--- config.mk ---
export PLATFORM = ihp-sg13g2
export DESIGN_NAME = atm_session_ctrl
export DESIGN_NICKNAME = d
export VERILOG_FILES = /design/src/rtl/atm_pkg.sv /design/src/rtl/atm_amount_alu.sv /design/src/rtl/atm_session_ctrl.sv
export SDC_FILE = /design/constraint.sdc
export NUM_CORES = 1
export LEC_CHECK = 0
export ABC_AREA = 1
export BUFFER_PORTS_ARGS = -buffer_cell sg13g2_buf_2
export CAP_MARGIN = 25
export CORE_ASPECT_RATIO = 1.5
export CORE_MARGIN = 24
export CORE_UTILIZATION = 51
export CTS_BUF_LIST = sg13g2_buf_8
export CTS_CLUSTER_DIAMETER = 100
export DETAILED_ROUTE_END_ITERATION = 10
export PLACE_DENSITY = 0.87
export SLEW_MARGIN = 20
export SYNTH_ARGS = -nofsm -noshare
export SYNTH_HDL_FRONTEND = slang
export SYNTH_SLANG_ARGS = --single-unit
export TNS_END_PERCENT = 50
--- constraint.sdc ---
create_clock -name clk -period 1.15 [get_ports clk]
set_input_delay 0.0575 -clock clk [delete_from_list [all_inputs] [get_ports clk]]
set_output_delay 0.0575 -clock clk [all_outputs]
set_load 0.03 [all_outputs]
--- src/rtl/atm_pkg.sv ---
// Shared ATM definitions: state encoding, option codes and the default
// wrong-PIN limit. Imported by the session controller and the arithmetic stage.
package atm_pkg;

   typedef enum logic [3:0] {
      ST_IDLE   = 4'd0,
      ST_BAL    = 4'd1,
      ST_WDR    = 4'd2,
      ST_DEP    = 4'd3,
      ST_XFER   = 4'd4,
      ST_EXIT   = 4'd5,
      ST_NEWPIN = 4'd6,
      ST_LANG   = 4'd7,
      ST_SCAN   = 4'd8,
      ST_PASS   = 4'd9,
      ST_OPT    = 4'd10,
      ST_MORE   = 4'd11
   } state_t;

   localparam logic [2:0] OP_BAL    = 3'd0;
   localparam logic [2:0] OP_WDR    = 3'd1;
   localparam logic [2:0] OP_DEP    = 3'd2;
   localparam logic [2:0] OP_XFER   = 3'd3;
   localparam logic [2:0] OP_NEWPIN = 3'd4;
   localparam logic [2:0] OP_EXIT   = 3'd5;

   localparam int DEF_MAX_TRIES = 3;

endpackage

--- src/rtl/atm_amount_alu.sv ---
// Combinational amount arithmetic: balance +/- amount with the
// insufficient-funds and deposit-overflow flags.
module atm_amount_alu
   import atm_pkg::*;
#(
   parameter int DATA_W = 4
) (
   input  logic [DATA_W-1:0] a,
   input  logic [DATA_W-1:0] b,
   output logic [DATA_W-1:0] sum,
   output logic [DATA_W-1:0] diff,
   output logic              funds_err,
   output logic              ovf
);

   logic [DATA_W:0] sum_full;

   // One extra bit so the carry out of a deposit is visible.
   assign sum_full  = {1'b0, a} + {1'b0, b};
   assign sum       = sum_full[DATA_W-1:0];
   assign ovf       = sum_full[DATA_W];
   assign diff      = a - b;
   assign funds_err = (b > a);

endmodule

--- src/rtl/atm_session_ctrl.sv ---
// ATM session controller: walks the login/option/transaction states, owns the
// PIN and balance registers and emits registered operand and error pulses.
module atm_session_ctrl
   import atm_pkg::*;
#(
   parameter int                 DATA_W    = 4,
   parameter logic [DATA_W-1:0]  INIT_BAL  = DATA_W'(8),
   parameter logic [DATA_W-1:0]  INIT_PIN  = DATA_W'(5),
   parameter int                 MAX_TRIES = DEF_MAX_TRIES
) (
   input  logic              clk,
   input  logic              rst,
   input  logic              card_inserted,
   input  logic              pin_valid,
   input  logic [DATA_W-1:0] pin_in,
   input  logic              lang_valid,
   input  logic              lang_in,
   input  logic              opt_valid,
   input  logic [2:0]        opt_code,
   input  logic              amt_valid,
   input  logic [DATA_W-1:0] amt_in,
   input  logic              more_valid,
   input  logic              more_yes,
   output logic [3:0]        state_o,
   output logic [DATA_W-1:0] balance_o,
   output logic              lang_o,
   output logic [DATA_W-1:0] op_a,
   output logic [DATA_W-1:0] op_b,
   output logic              op_valid,
   output logic              card_eject,
   output logic              locked,
   output logic              err_funds,
   output logic              err_ovf,
   output logic              err_opt
);

   localparam int              ATT_W   = $clog2(MAX_TRIES + 1);
   localparam logic [ATT_W-1:0] MAX_ATT = ATT_W'(MAX_TRIES);

   state_t            state_reg, state_next;
   logic [DATA_W-1:0] balance_reg, balance_next;
   logic [DATA_W-1:0] pin_reg, pin_next;
   logic [ATT_W-1:0]  attempts_reg, attempts_next, attempts_inc;
   logic              lang_reg, lang_next;
   logic              locked_reg, locked_next;
   logic [DATA_W-1:0] op_a_reg, op_a_next;
   logic [DATA_W-1:0] op_b_reg, op_b_next;
   logic              op_valid_reg, op_valid_next;
   logic              card_eject_reg, card_eject_next;
   logic              err_funds_reg, err_funds_next;
   logic              err_ovf_reg, err_ovf_next;
   logic              err_opt_reg, err_opt_next;

   logic [DATA_W-1:0] alu_sum, alu_diff;
   logic              alu_funds_err, alu_ovf;
   logic              card_pulled;

   atm_amount_alu #(
      .DATA_W (DATA_W)
   ) u_alu (
      .a         (balance_reg),
      .b         (amt_in),
      .sum       (alu_sum),
      .diff      (alu_diff),
      .funds_err (alu_funds_err),
      .ovf       (alu_ovf)
   );

   assign attempts_inc = attempts_reg + ATT_W'(1);
   assign card_pulled  = !card_inserted && (state_reg != ST_IDLE) && (state_reg != ST_EXIT);

   always_comb begin
      state_next      = state_reg;
      balance_next    = balance_reg;
      pin_next        = pin_reg;
      attempts_next   = attempts_reg;
      lang_next       = lang_reg;
      locked_next     = locked_reg;
      op_a_next       = op_a_reg;
      op_b_next       = op_b_reg;
      op_valid_next   = 1'b0;
      card_eject_next = 1'b0;
      err_funds_next  = 1'b0;
      err_ovf_next    = 1'b0;
      err_opt_next    = 1'b0;

      // A pulled card wins over every strobe and blocks all register updates.
      if (card_pulled) begin
         state_next = ST_EXIT;
      end else begin
         case (state_reg)
            ST_IDLE: begin
               if (card_inserted && !locked_reg) state_next = ST_SCAN;
            end
            ST_SCAN: state_next = ST_PASS;
            ST_PASS: begin
               if (pin_valid) begin
                  if (pin_in == pin_reg) begin
                     attempts_next = '0;
                     state_next    = ST_LANG;
                  end else begin
                     attempts_next = attempts_inc;
                     if (attempts_inc == MAX_ATT) begin
                        locked_next = 1'b1;
                        state_next  = ST_EXIT;
                     end
                  end
               end
            end
            ST_LANG: begin
               if (lang_valid) begin
                  lang_next  = lang_in;
                  state_next = ST_OPT;
               end
            end
            ST_OPT: begin
               if (opt_valid) begin
                  case (opt_code)
                     OP_BAL:    state_next = ST_BAL;
                     OP_WDR:    state_next = ST_WDR;
                     OP_DEP:    state_next = ST_DEP;
                     OP_XFER:   state_next = ST_XFER;
                     OP_NEWPIN: state_next = ST_NEWPIN;
                     OP_EXIT:   state_next = ST_EXIT;
                     default:   err_opt_next = 1'b1;
                  endcase
               end
            end
            ST_BAL: state_next = ST_MORE;
            ST_WDR, ST_XFER: begin
               if (amt_valid) begin
                  op_a_next     = balance_reg;
                  op_b_next     = amt_in;
                  op_valid_next = 1'b1;
                  if (alu_funds_err) err_funds_next = 1'b1;
                  else               balance_next   = alu_diff;
                  state_next = ST_MORE;
               end
            end
            ST_DEP: begin
               if (amt_valid) begin
                  op_a_next     = balance_reg;
                  op_b_next     = amt_in;
                  op_valid_next = 1'b1;
                  if (alu_ovf) err_ovf_next = 1'b1;
                  else         balance_next = alu_sum;
                  state_next = ST_MORE;
               end
            end
            ST_NEWPIN: begin
               if (pin_valid) begin
                  pin_next   = pin_in;
                  state_next = ST_MORE;
               end
            end
            ST_MORE: begin
               if (more_valid) state_next = more_yes ? ST_OPT : ST_EXIT;
            end
            ST_EXIT: begin
               card_eject_next = 1'b1;
               state_next      = ST_IDLE;
            end
            default: state_next = ST_IDLE;
         endcase
      end
   end

   always_ff @(posedge clk) begin
      if (rst) begin
         state_reg      <= ST_IDLE;
         balance_reg    <= INIT_BAL;
         pin_reg        <= INIT_PIN;
         attempts_reg   <= '0;
         lang_reg       <= 1'b0;
         locked_reg     <= 1'b0;
         op_a_reg       <= '0;
         op_b_reg       <= '0;
         op_valid_reg   <= 1'b0;
         card_eject_reg <= 1'b0;
         err_funds_reg  <= 1'b0;
         err_ovf_reg    <= 1'b0;
         err_opt_reg    <= 1'b0;
      end else begin
         state_reg      <= state_next;
         balance_reg    <= balance_next;
         pin_reg        <= pin_next;
         attempts_reg   <= attempts_next;
         lang_reg       <= lang_next;
         locked_reg     <= locked_next;
         op_a_reg       <= op_a_next;
         op_b_reg       <= op_b_next;
         op_valid_reg   <= op_valid_next;
         card_eject_reg <= card_eject_next;
         err_funds_reg  <= err_funds_next;
         err_ovf_reg    <= err_ovf_next;
         err_opt_reg    <= err_opt_next;
      end
   end

   assign state_o    = state_reg;
   assign balance_o  = balance_reg;
   assign lang_o     = lang_reg;
   assign op_a       = op_a_reg;
   assign op_b       = op_b_reg;
   assign op_valid   = op_valid_reg;
   assign card_eject = card_eject_reg;
   assign locked     = locked_reg;
   assign err_funds  = err_funds_reg;
   assign err_ovf    = err_ovf_reg;
   assign err_opt    = err_opt_reg;

endmodule

==> results of run 1 <==
-- cells in the final DEF (no fill, tap or decap) --
master    netlist  layout
buf_1           2      36
a21o_1          2       2
nor3_1          9       9
nor2_2          6      10
nand3b_1        1       1
nor4_2          0       1
xor2_1          5       5
nand2b_1        2       2
a21oi_1        21      19
buf_4           1       2
inv_1          34      39
inv_2           7       7
nor3_2          3       3
nand3_1        12      12
nor4_1          2       1
nand2_1        48      36
buf_2           0      45
and3_1          1       1
nor2_1         28      24
nor2b_2         0       1
xnor2_1         4       4
nand2_2         4      16
nor2b_1         2       1
and2_1          2       2
dfrbpq_1       29      24
dfrbpq_2        0       5
buf_8           0      11
a22oi_1         1       1
inv_4           0       2
tiehi           1      29
o21ai_1        22      22
a21oi_2         1       3
-- metrics by stage --
| step | hold slack, ps | util, % | cells |
|---|---|---|---|
| floorplan | 151 | - | 278 |
| global placement | 227 | 65.2 | 338 |
| detailed placement | 228 | 65.2 | 338 |
| CTS | 50.5 | 70.9 | 363 |
| global route | 56.3 | 73.6 | 376 |
| finish | 57.0 | 73.6 | 376 |
-- per-layer routing --
| metal | wire (um) | up-vias | global-route usage (%) |
|---|---|---|---|
| Metal5 | 0 | - | 0 |
| Metal4 | 544 | 0 | 0.169 |
| Metal3 | 2830 | 81 | 8.96 |
| Metal2 | 4110 | 854 | 17.0 |
| Metal1 | - | 1035 | - |
-- layout make-up --
class / count / area (um^2)
inverter: 41 / 247
tie: 29 / 210
fill: 293 / 1630
clock buffer: 9 / 212
clock inverter: 7 / 38.1
multi-input combinational: 176 / 1660
timing repair buffer: 85 / 746
sequential: 29 / 1430
-- what timing repair did --
item,4_1_cts,5_1_grt
pin swaps,8,12
hold endpoints to repair,0,0
resized for setup,10,17
setup buffers,9,14
endpoints found under the setup margin,11,28
hold buffers,0,0
cloned,0,0
-- worst max-delay path: stages (launching register included) --
cell	delay (ps)
dfrbpq_2	200
buf_1	90
nand2_2	70
nor3_2	110
buf_1	90
buf_1	60
buf_1	60
buf_1	60
buf_1	60
buf_1	70
buf_1	80
buf_1	80
and2_1	90
-- where the power goes --
group | switching [uW] | internal [uW] | total [uW]
Sequential | 98.5 | 1620 | 1720
Combinational | 1030 | 661 | 1690
Clock | 308 | 591 | 898
-- logic make-up (layout without fill, tap and decap cells) --
group,count (synthesis),count (layout),synth area share (%)
XOR/XNOR,9,9,4.00
AO/OA/AOI/OAI,47,47,13.5
flip-flops,29,29,43.5
AND/OR/NAND/NOR,120,120,30.7
other,1,29,0.222
buffers and inverters,44,142,8.11
-- Yosys cell counts, types with 2 or more instances --
library cell	count	area share [%]
a21o_1	2	0.78
nand2b_1	2	0.56
nor2_1	28	6.2
nand2_1	48	11
nor3_1	9	2.5
dfrbpq_1	29	44
and2_1	2	0.56
a21oi_1	21	5.8
nor2b_1	2	0.56
inv_1	34	5.7
nor4_1	2	0.67
inv_2	7	1.6
xnor2_1	4	1.8
xor2_1	5	2.2
nand3_1	12	3.3
nand2_2	4	1.3
nor2_2	6	2.0
o21ai_1	22	6.1
nor3_2	3	1.5
buf_1	2	0.44
-- path summary, 6_finish.rpt --
path / startpoint / to / cells past startpoint
worst max-delay path: state_o[2] / card_eject / 12
worst max register to register: state_o[2] / card_eject / 12
worst min-delay path: opt_valid / err_opt / 3
worst min register to register: op_b[1] / op_b[1] / 2
==> results.yml, run 1 <==
placed_design:
  portBuffers: 43
  pre_cts_slack_ps: -86.7
  place_congestion: 0.484
  dp_hpwl_um: 5650
  place_area_um2: 4020
cts:
  cts-htree-levels: 3
  clock_latency_ps: 170
  root_buffer: "buf_8"
  clkTransAtPathRegs_ps: 30
  cts_buffers: 9
  clock-sinks: 29
  cts_tree: "done"
  cts_buffer_depth: 2
routing:
  vias: 1970
  drt_iter0_markers: 100
  wirelength_um: 7480
  drc: 0
  routed_via_density: 5.24
  ant_nets: 0
  dr.pass1.iters: 4
  avgRoutedWirePerCell_um: 19.9
global_route:
  antenna_found_initial: 0
  grt_use_total_pct: 6.32
  first_global_vias: 1879
  grt_start_max_net_pins: 9
  grt_pass1_wl_um: 11300
  overflow: 0
die:
  die_h_um: 146
  core_um2: 6170
  n_tap_cell: 0
  io_pins: 44
  initial_core_util_pct: 52.9
  rows: 25
  die_x_um: 113
  dieArea_um2: 16500
worst_setup_path:
  cp-end-kind: "flip-flop"
  crit_type: "reg -> reg"
  cp_max_fo: 5
  startpoint_type: "flip-flop"
  cp.required_ps: 1200
  r2r_slack_ps: -80
  cp.arrival_ps: 1280
run_status:
  violations: "setup timing"
  status: "finished with violations"
sta:
  slew_headroom_pct: 92.4
  fin_ws_ps: -83.2
  clock.fmax_ghz: 0.811
  slew_violations: 0
  setup_viol: 15
  timing.setup.tns_ps: -622
  layout_min_cycle_time_ps: 1230
  fin_crit_sh_pct: 107
  drv_fanout: 0
  rsz0062_at_grt: "yes"
  finClkSkew_ps: 5.39
  finalHoldViolCount: 0
  worstMarginPinSlew_ps: 192
power_and_ir_drop:
  leakage_uw: 0.130
  ir_drop_mv: 15.3
  p_per_area_nw_per_um2: 950
  power.total_uw: 4310
synthesis:
  yosysSeqAreaShare_pct: 43.5
  synth.cell_area_um2: 3270
  syn_avg_cell_area_um2: 13.1
  yosys_warnings: 1
  yosys_most_used_dff: "dfrbpq_1"
  syn-instance-count: 250
  ys_seq_elements: 29
  synth_cell_types: 26
finish:
  layout-drive-gt1-share_pct: 28.2
  antenna_cells: 0
  nNetsFinal: 392
  design_area_um2: 4540
  syn2layout_area_growth_pct: 39.0
worst_hold_path:
  hold_class: "in -> reg"
run:
  maxCapViolations: 0
Note: power is estimated with default switching activity, not from simulation.
==> run 2, diff against run 1 <==
--- a/config.mk
+++ b/config.mk
@@ -14,7 +14,7 @@
 export CTS_BUF_LIST = sg13g2_buf_8
 export CTS_CLUSTER_DIAMETER = 100
 export DETAILED_ROUTE_END_ITERATION = 10
-export PLACE_DENSITY = 0.87
+export PLACE_DENSITY = 0.79
 export SLEW_MARGIN = 20
 export SYNTH_ARGS = -nofsm -noshare
 export SYNTH_HDL_FRONTEND = slang
==> results.yml, run 2 (synthesis gave the netlist of run 1 again) <==
cts:
  root_buffer: "buf_8"
  cts_tree: "done"
  clock-sinks: 29
  clock_latency_ps: 170
  cts_buffers: 9
  cts_buffer_depth: 2
  cts-htree-levels: 3
  clkTransAtPathRegs_ps: 30
die:
  dieArea_um2: 16500
  initial_core_util_pct: 52.9
  rows: 25
  n_tap_cell: 0
  core_um2: 6170
  die_h_um: 146
  io_pins: 44
  die_x_um: 113
routing:
  avgRoutedWirePerCell_um: 18.9
  drt_iter0_markers: 170
  dr.pass1.iters: 4
  wl_metal2_um: 3970
  routed-wl-metal4_um: 483
  drc: 0
  top_layer: "Metal4"
  wl_metal3_um: 2590
  routed_via_density: 5.14
  wirelength_um: 7050
  ant_nets: 0
  vias: 1912
run:
  maxCapViolations: 0
sta:
  finalHoldViolCount: 0
  rsz0062_at_grt: "yes"
  timing.setup.tns_ps: -222
  worstMarginPinSlew_ps: 197
  setup_viol: 14
  layout_min_cycle_time_ps: 1200
  finClkSkew_ps: 5.43
  slew_violations: 0
  drv_fanout: 0
  slew_headroom_pct: 92.1
  fin_ws_ps: -50.9
  clock.fmax_ghz: 0.833
  fin_crit_sh_pct: 104
worst_setup_path:
  cp.arrival_ps: 1250
  crit_buf_inv: 1
  cp_max_fo: 6
  r2r-start: "state_o[2]"
  startpoint_type: "flip-flop"
  cp-end-kind: "flip-flop"
  cp_cell_sequence: "nor2_2, inv_2, nor2_2, nor3_2, nor2_2, nand2_2, a21oi_2, nand2_2, nand2_2, nand2_2, nor2_2"
  crit_type: "reg -> reg"
  r2r-end: "balance_o[1]"
  cp_slowest_cell: "dfrbpq_2"
  reg2regPathDepth: 11
  cp.depth: 11
  r2r_slack_ps: -50
  max_stage_delay_ps: 210
  critPathTopFamily: "simple AND/OR/NAND/NOR gates"
  cp.required_ps: 1200
power_and_ir_drop:
  leakage_uw: 0.130
  ir_drop_mv: 6.46
  p_per_area_nw_per_um2: 940
  power.total_uw: 4280
placed_design:
  place_congestion: 0.543
  pre_cts_slack_ps: -28.4
  dp_hpwl_um: 5510
  portBuffers: 43
finish:
  layout-drive-gt1-share_pct: 30.4
  nNetsFinal: 388
  layout_commonest_cell: "buf_2"
  layout_common_cells: "48 x buf_2, 39 x inv_1, 38 x nand2_1"
  post-route-util_pct: 73.7
  antenna_cells: 0
  syn2layout_area_growth_pct: 39.3
global_route:
  first_global_vias: 1763
  antenna_found_initial: 0
  grt_pass1_wl_um: 10600
  overflow: 0
  grt_start_max_net_pins: 9
  grt_use_total_pct: 6.06
worst_hold_path:
  min_to: "lang_o"
  hold_class: "in -> reg"
  min_from: "lang_in"
  worstHoldPathCells: 3
run_status:
  violations: "setup timing"
  status: "finished with violations"
## run 2: cell types whose count changed in the layout (fill, tap and decap cells not counted), moves of 3 or more
| cell | delta |
|---|---|
| buf_1 | -7 |
| nor3_1 | -4 |
| nor3_2 | +4 |
| buf_2 | +3 |
| nor2_1 | -3 |
| nor2_2 | +3 |
## run 2: layout make-up
cell class / count / area (um^2)
tie: 29 / 210
clock buffer: 9 / 212
clock inverter: 7 / 38.1
sequential: 29 / 1430
timing repair buffer: 81 / 731
multi-input combinational: 176 / 1690
inverter: 41 / 243
fill: 293 / 1620
## run 2: layer usage
| metal | vias up | GRT usage [%] |
|---|---|---|
| Metal1 | 1032 | - |
| Metal2 | 816 | 16.7 |
| Metal3 | 64 | 8.02 |
| Metal4 | 0 | 0.535 |
| Metal5 | - | 0 |
## run 2: how the worst max path moves through the flow
stage | startpoint | end | slack [ps]
floorplan | state_o[2] | balance_o[1] | 30
global placement | state_o[2] | balance_o[2] | -20
detailed placement | state_o[0] | balance_o[1] | -30
CTS | state_o[2] | balance_o[1] | -20
global route | state_o[2] | balance_o[1] | -130
finish | state_o[2] | balance_o[1] | -50
## run 2: what timing repair did
| action | in CTS | in global routing |
|---|---|---|
| pin swaps | 3 | 13 |
| endpoints found under the setup margin | 7 | 25 |
| gates resized for setup | 4 | 28 |
| setup buffers | 7 | 5 |
| hold buffers | 0 | 0 |
## run 2: metrics by stage
stage / hold WS (ps) / area (um^2) / instances
2_1_floorplan: 151 / 3480 / 278
3_3_place_gp: 226 / 4060 / 344
3_5_place_dp: 230 / 4060 / 344
4_1_cts: 47.3 / 4390 / 367
5_1_grt: 37.3 / 4550 / 372
6_report: 56.1 / 4550 / 372
## run 2: report_power, final
| part | total [uW] | internal, uW | switching (uW) |
|---|---|---|---|
| clock | 898 | 591 | 307 |
| sequential | 1720 | 1620 | 99.6 |
| combinational | 1660 | 669 | 988 |
| total | 4280 | 2880 | 1400 |
## run 2: worst min-delay path: stages
cell	delay, ps
buf_2	60
inv_1	30
a21oi_1	50
==> run 3, diff against run 2 <==
--- a/config.mk
+++ b/config.mk
@@ -8,13 +8,16 @@
 export ABC_AREA = 1
 export BUFFER_PORTS_ARGS = -buffer_cell sg13g2_buf_2
 export CAP_MARGIN = 25
+export CELL_PAD_IN_SITES_DETAIL_PLACEMENT = 1
+export CELL_PAD_IN_SITES_GLOBAL_PLACEMENT = 2
 export CORE_ASPECT_RATIO = 1.5
 export CORE_MARGIN = 24
-export CORE_UTILIZATION = 51
+export CORE_UTILIZATION = 31
 export CTS_BUF_LIST = sg13g2_buf_8
 export CTS_CLUSTER_DIAMETER = 100
 export DETAILED_ROUTE_END_ITERATION = 10
-export PLACE_DENSITY = 0.79
+export MAX_ROUTING_LAYER = Metal4
+export PLACE_DENSITY_LB_ADDON = 0.1
 export SLEW_MARGIN = 20
 export SYNTH_ARGS = -nofsm -noshare
 export SYNTH_HDL_FRONTEND = slang
==> results.yml, run 3 (synthesis gave the netlist of run 1 again) <==
run_status:
  status: "finished with violations"
  violations: "setup timing"
die:
  n_tap_cell: 0
  die_h_um: 174
  io_pins: 44
  dieArea_um2: 22900
  core_um2: 10100
  rows: 32
  die_x_um: 132
  initial_core_util_pct: 32.3
power_and_ir_drop:
  p_comb_share_pct: 41.1
  p_per_area_nw_per_um2: 963
  netSwitchingPower_uw: 1510
  swShare_pct: 33.5
  p_seq_share_pct: 38.1
  internal-power_uw: 3010
  p_clk_share_pct: 20.8
  leakage_uw: 0.324
  ir_drop_mv: 8.02
finish:
  nNetsFinal: 403
  post-route-util_pct: 46.5
  seqCellArea_um2: 1430
  multiInputGateArea_um2: 1650
  layout_common_cells: "46 x buf_2, 40 x inv_1, 40 x buf_1"
  syn2layout_area_growth_pct: 43.7
  antenna_cells: 0
  layout-drive-gt1-share_pct: 28.9
  layout_commonest_cell: "buf_2"
  fin_cells: 387
  fill_cells: 777
sta:
  worstMarginPinSlew_ps: 200
  drv_fanout: 0
  clock.fmax_ghz: 0.832
  rsz0062_at_grt: "yes"
  layout_min_cycle_time_ps: 1200
  fin_hold_ws_ps: 55.7
  finalHoldViolCount: 0
  slew_violations: 0
  setup_viol: 8
  fin_crit_sh_pct: 105
  slew_headroom_pct: 92.0
  fin_ws_ps: -52.6
  finClkSkew_ps: 3.41
cts:
  cts_buffers: 9
  cts_tree: "done"
  cts_buffer_depth: 2
  cts-htree-levels: 3
  clock-sinks: 29
  clkTransAtPathRegs_ps: 30
  clock_latency_ps: 170
  root_buffer: "buf_8"
  hold_buffers: 0
worst_hold_path:
  worstHoldPathCells: 3
  min_to: "err_opt"
  min_from: "opt_valid"
  hold_class: "in -> reg"
worst_setup_path:
  cp.required_ps: 1210
  r2r-end: "state_o[2]"
  max_stage_delay_ps: 210
  crit_buf_inv: 2
  cpMostUsedCell: "nor2_2"
  cp_max_fo: 5
  cp_cell_sequence: "inv_4, nor2_2, nand3_1, buf_4, nor2_2, nor2b_2, nor2_2, nand3_1, nand2_2, nand2_2, nand2_2, nor2_2"
  cp-end-kind: "flip-flop"
  cp_slowest_cell: "dfrbpq_2"
  startpoint_type: "flip-flop"
  critPathTopFamily: "simple AND/OR/NAND/NOR gates"
  r2r-start: "state_o[3]"
  cp.arrival_ps: 1260
  reg2regPathDepth: 12
  r2r_slack_ps: -50
  crit_type: "reg -> reg"
global_route:
  grt_start_max_net_pins: 9
  antenna_found_initial: 0
  first_global_vias: 1987
  overflow: 0
  grt_use_total_pct: 7.21
  grt_pass1_wl_um: 13100
routing:
  drt_iter0_markers: 66
  wirelength_um: 8360
  dr.pass1.iters: 4
  vias: 1841
  avgRoutedWirePerCell_um: 21.6
  drc: 0
  ant_nets: 0
  routed_via_density: 4.76
placed_design:
  dp_cells: 362
  dp_hpwl_um: 6810
  place_congestion: 0.622
  portBuffers: 43
run:
  maxCapViolations: 0
-- run 3: metrics by stage --
stage | TNS [ps] | setup WS [ps] | total power, uW | cell area, um^2
after floorplan | 0 | 25.3 | 2650 | 3480
after global placement | -235 | -68.1 | 3350 | 4240
after detailed placement | -502 | -80.6 | 3370 | 4240
after CTS | -316 | -44.4 | 4500 | 4640
after global routing | -2140 | -178 | 4830 | 4690
final | -213 | -52.6 | 4520 | 4690
-- run 3: worst register-to-register path, stage by stage, from the launching register on --
cell,delay [ps]
dfrbpq_2,210
inv_4,40
nor2_2,60
nand3_1,110
buf_4,110
nor2_2,40
nor2b_2,100
nor2_2,40
nand3_1,100
nand2_2,110
nand2_2,50
nand2_2,50
nor2_2,50
-- run 3: what timing repair did --
| action | CTS | global route |
|---|---|---|
| setup buffers | 7 | 2 |
| pin swaps | 13 | 10 |
| endpoints found under the setup margin | 13 | 27 |
| gates resized for setup | 21 | 8 |
-- run 3: worst max-delay path by stage --
stage / from / to / slack [ps] / depth (start not counted)
global route: pin_reg[0] / state_o[2] / -180 / 10
global placement: state_o[0] / balance_o[2] / -70 / 12
detailed placement: state_o[3] / balance_o[2] / -80 / 11
floorplan: state_o[2] / balance_o[1] / 30 / 12
finish: state_o[3] / state_o[2] / -50 / 12
CTS: state_o[3] / balance_o[2] / -40 / 13
-- run 3: power groups by stage --
stage | Combinational [uW] | Clock (uW) | Sequential, uW
final | 1860 | 940 | 1720
after global routing | 2060 | 1030 | 1740
after CTS | 1810 | 969 | 1720
after detailed placement | 1650 | 0 | 1730
after global placement | 1630 | 0 | 1720
after floorplan | 775 | 0 | 1880
-- run 3: metal layers --
layer	GRT usage, %	share of wire (%)	wire length (um)	up-vias
Metal3	6.62	35	2910	20
Metal1	-	-	-	1064
Metal4	0	1.1	92	0
Metal2	15.2	64	5360	757
Metal5	-	0	0	-
-- run 3: cell type report --
type / count / area share, %
multi-input cells: 176 / 35.2
flip-flops and latches: 29 / 30.4
repair buffers: 96 / 19.3
inverters: 41 / 5.22
clock buffers: 9 / 4.52
tie cells: 29 / 4.48
clock inverters: 7 / 0.812
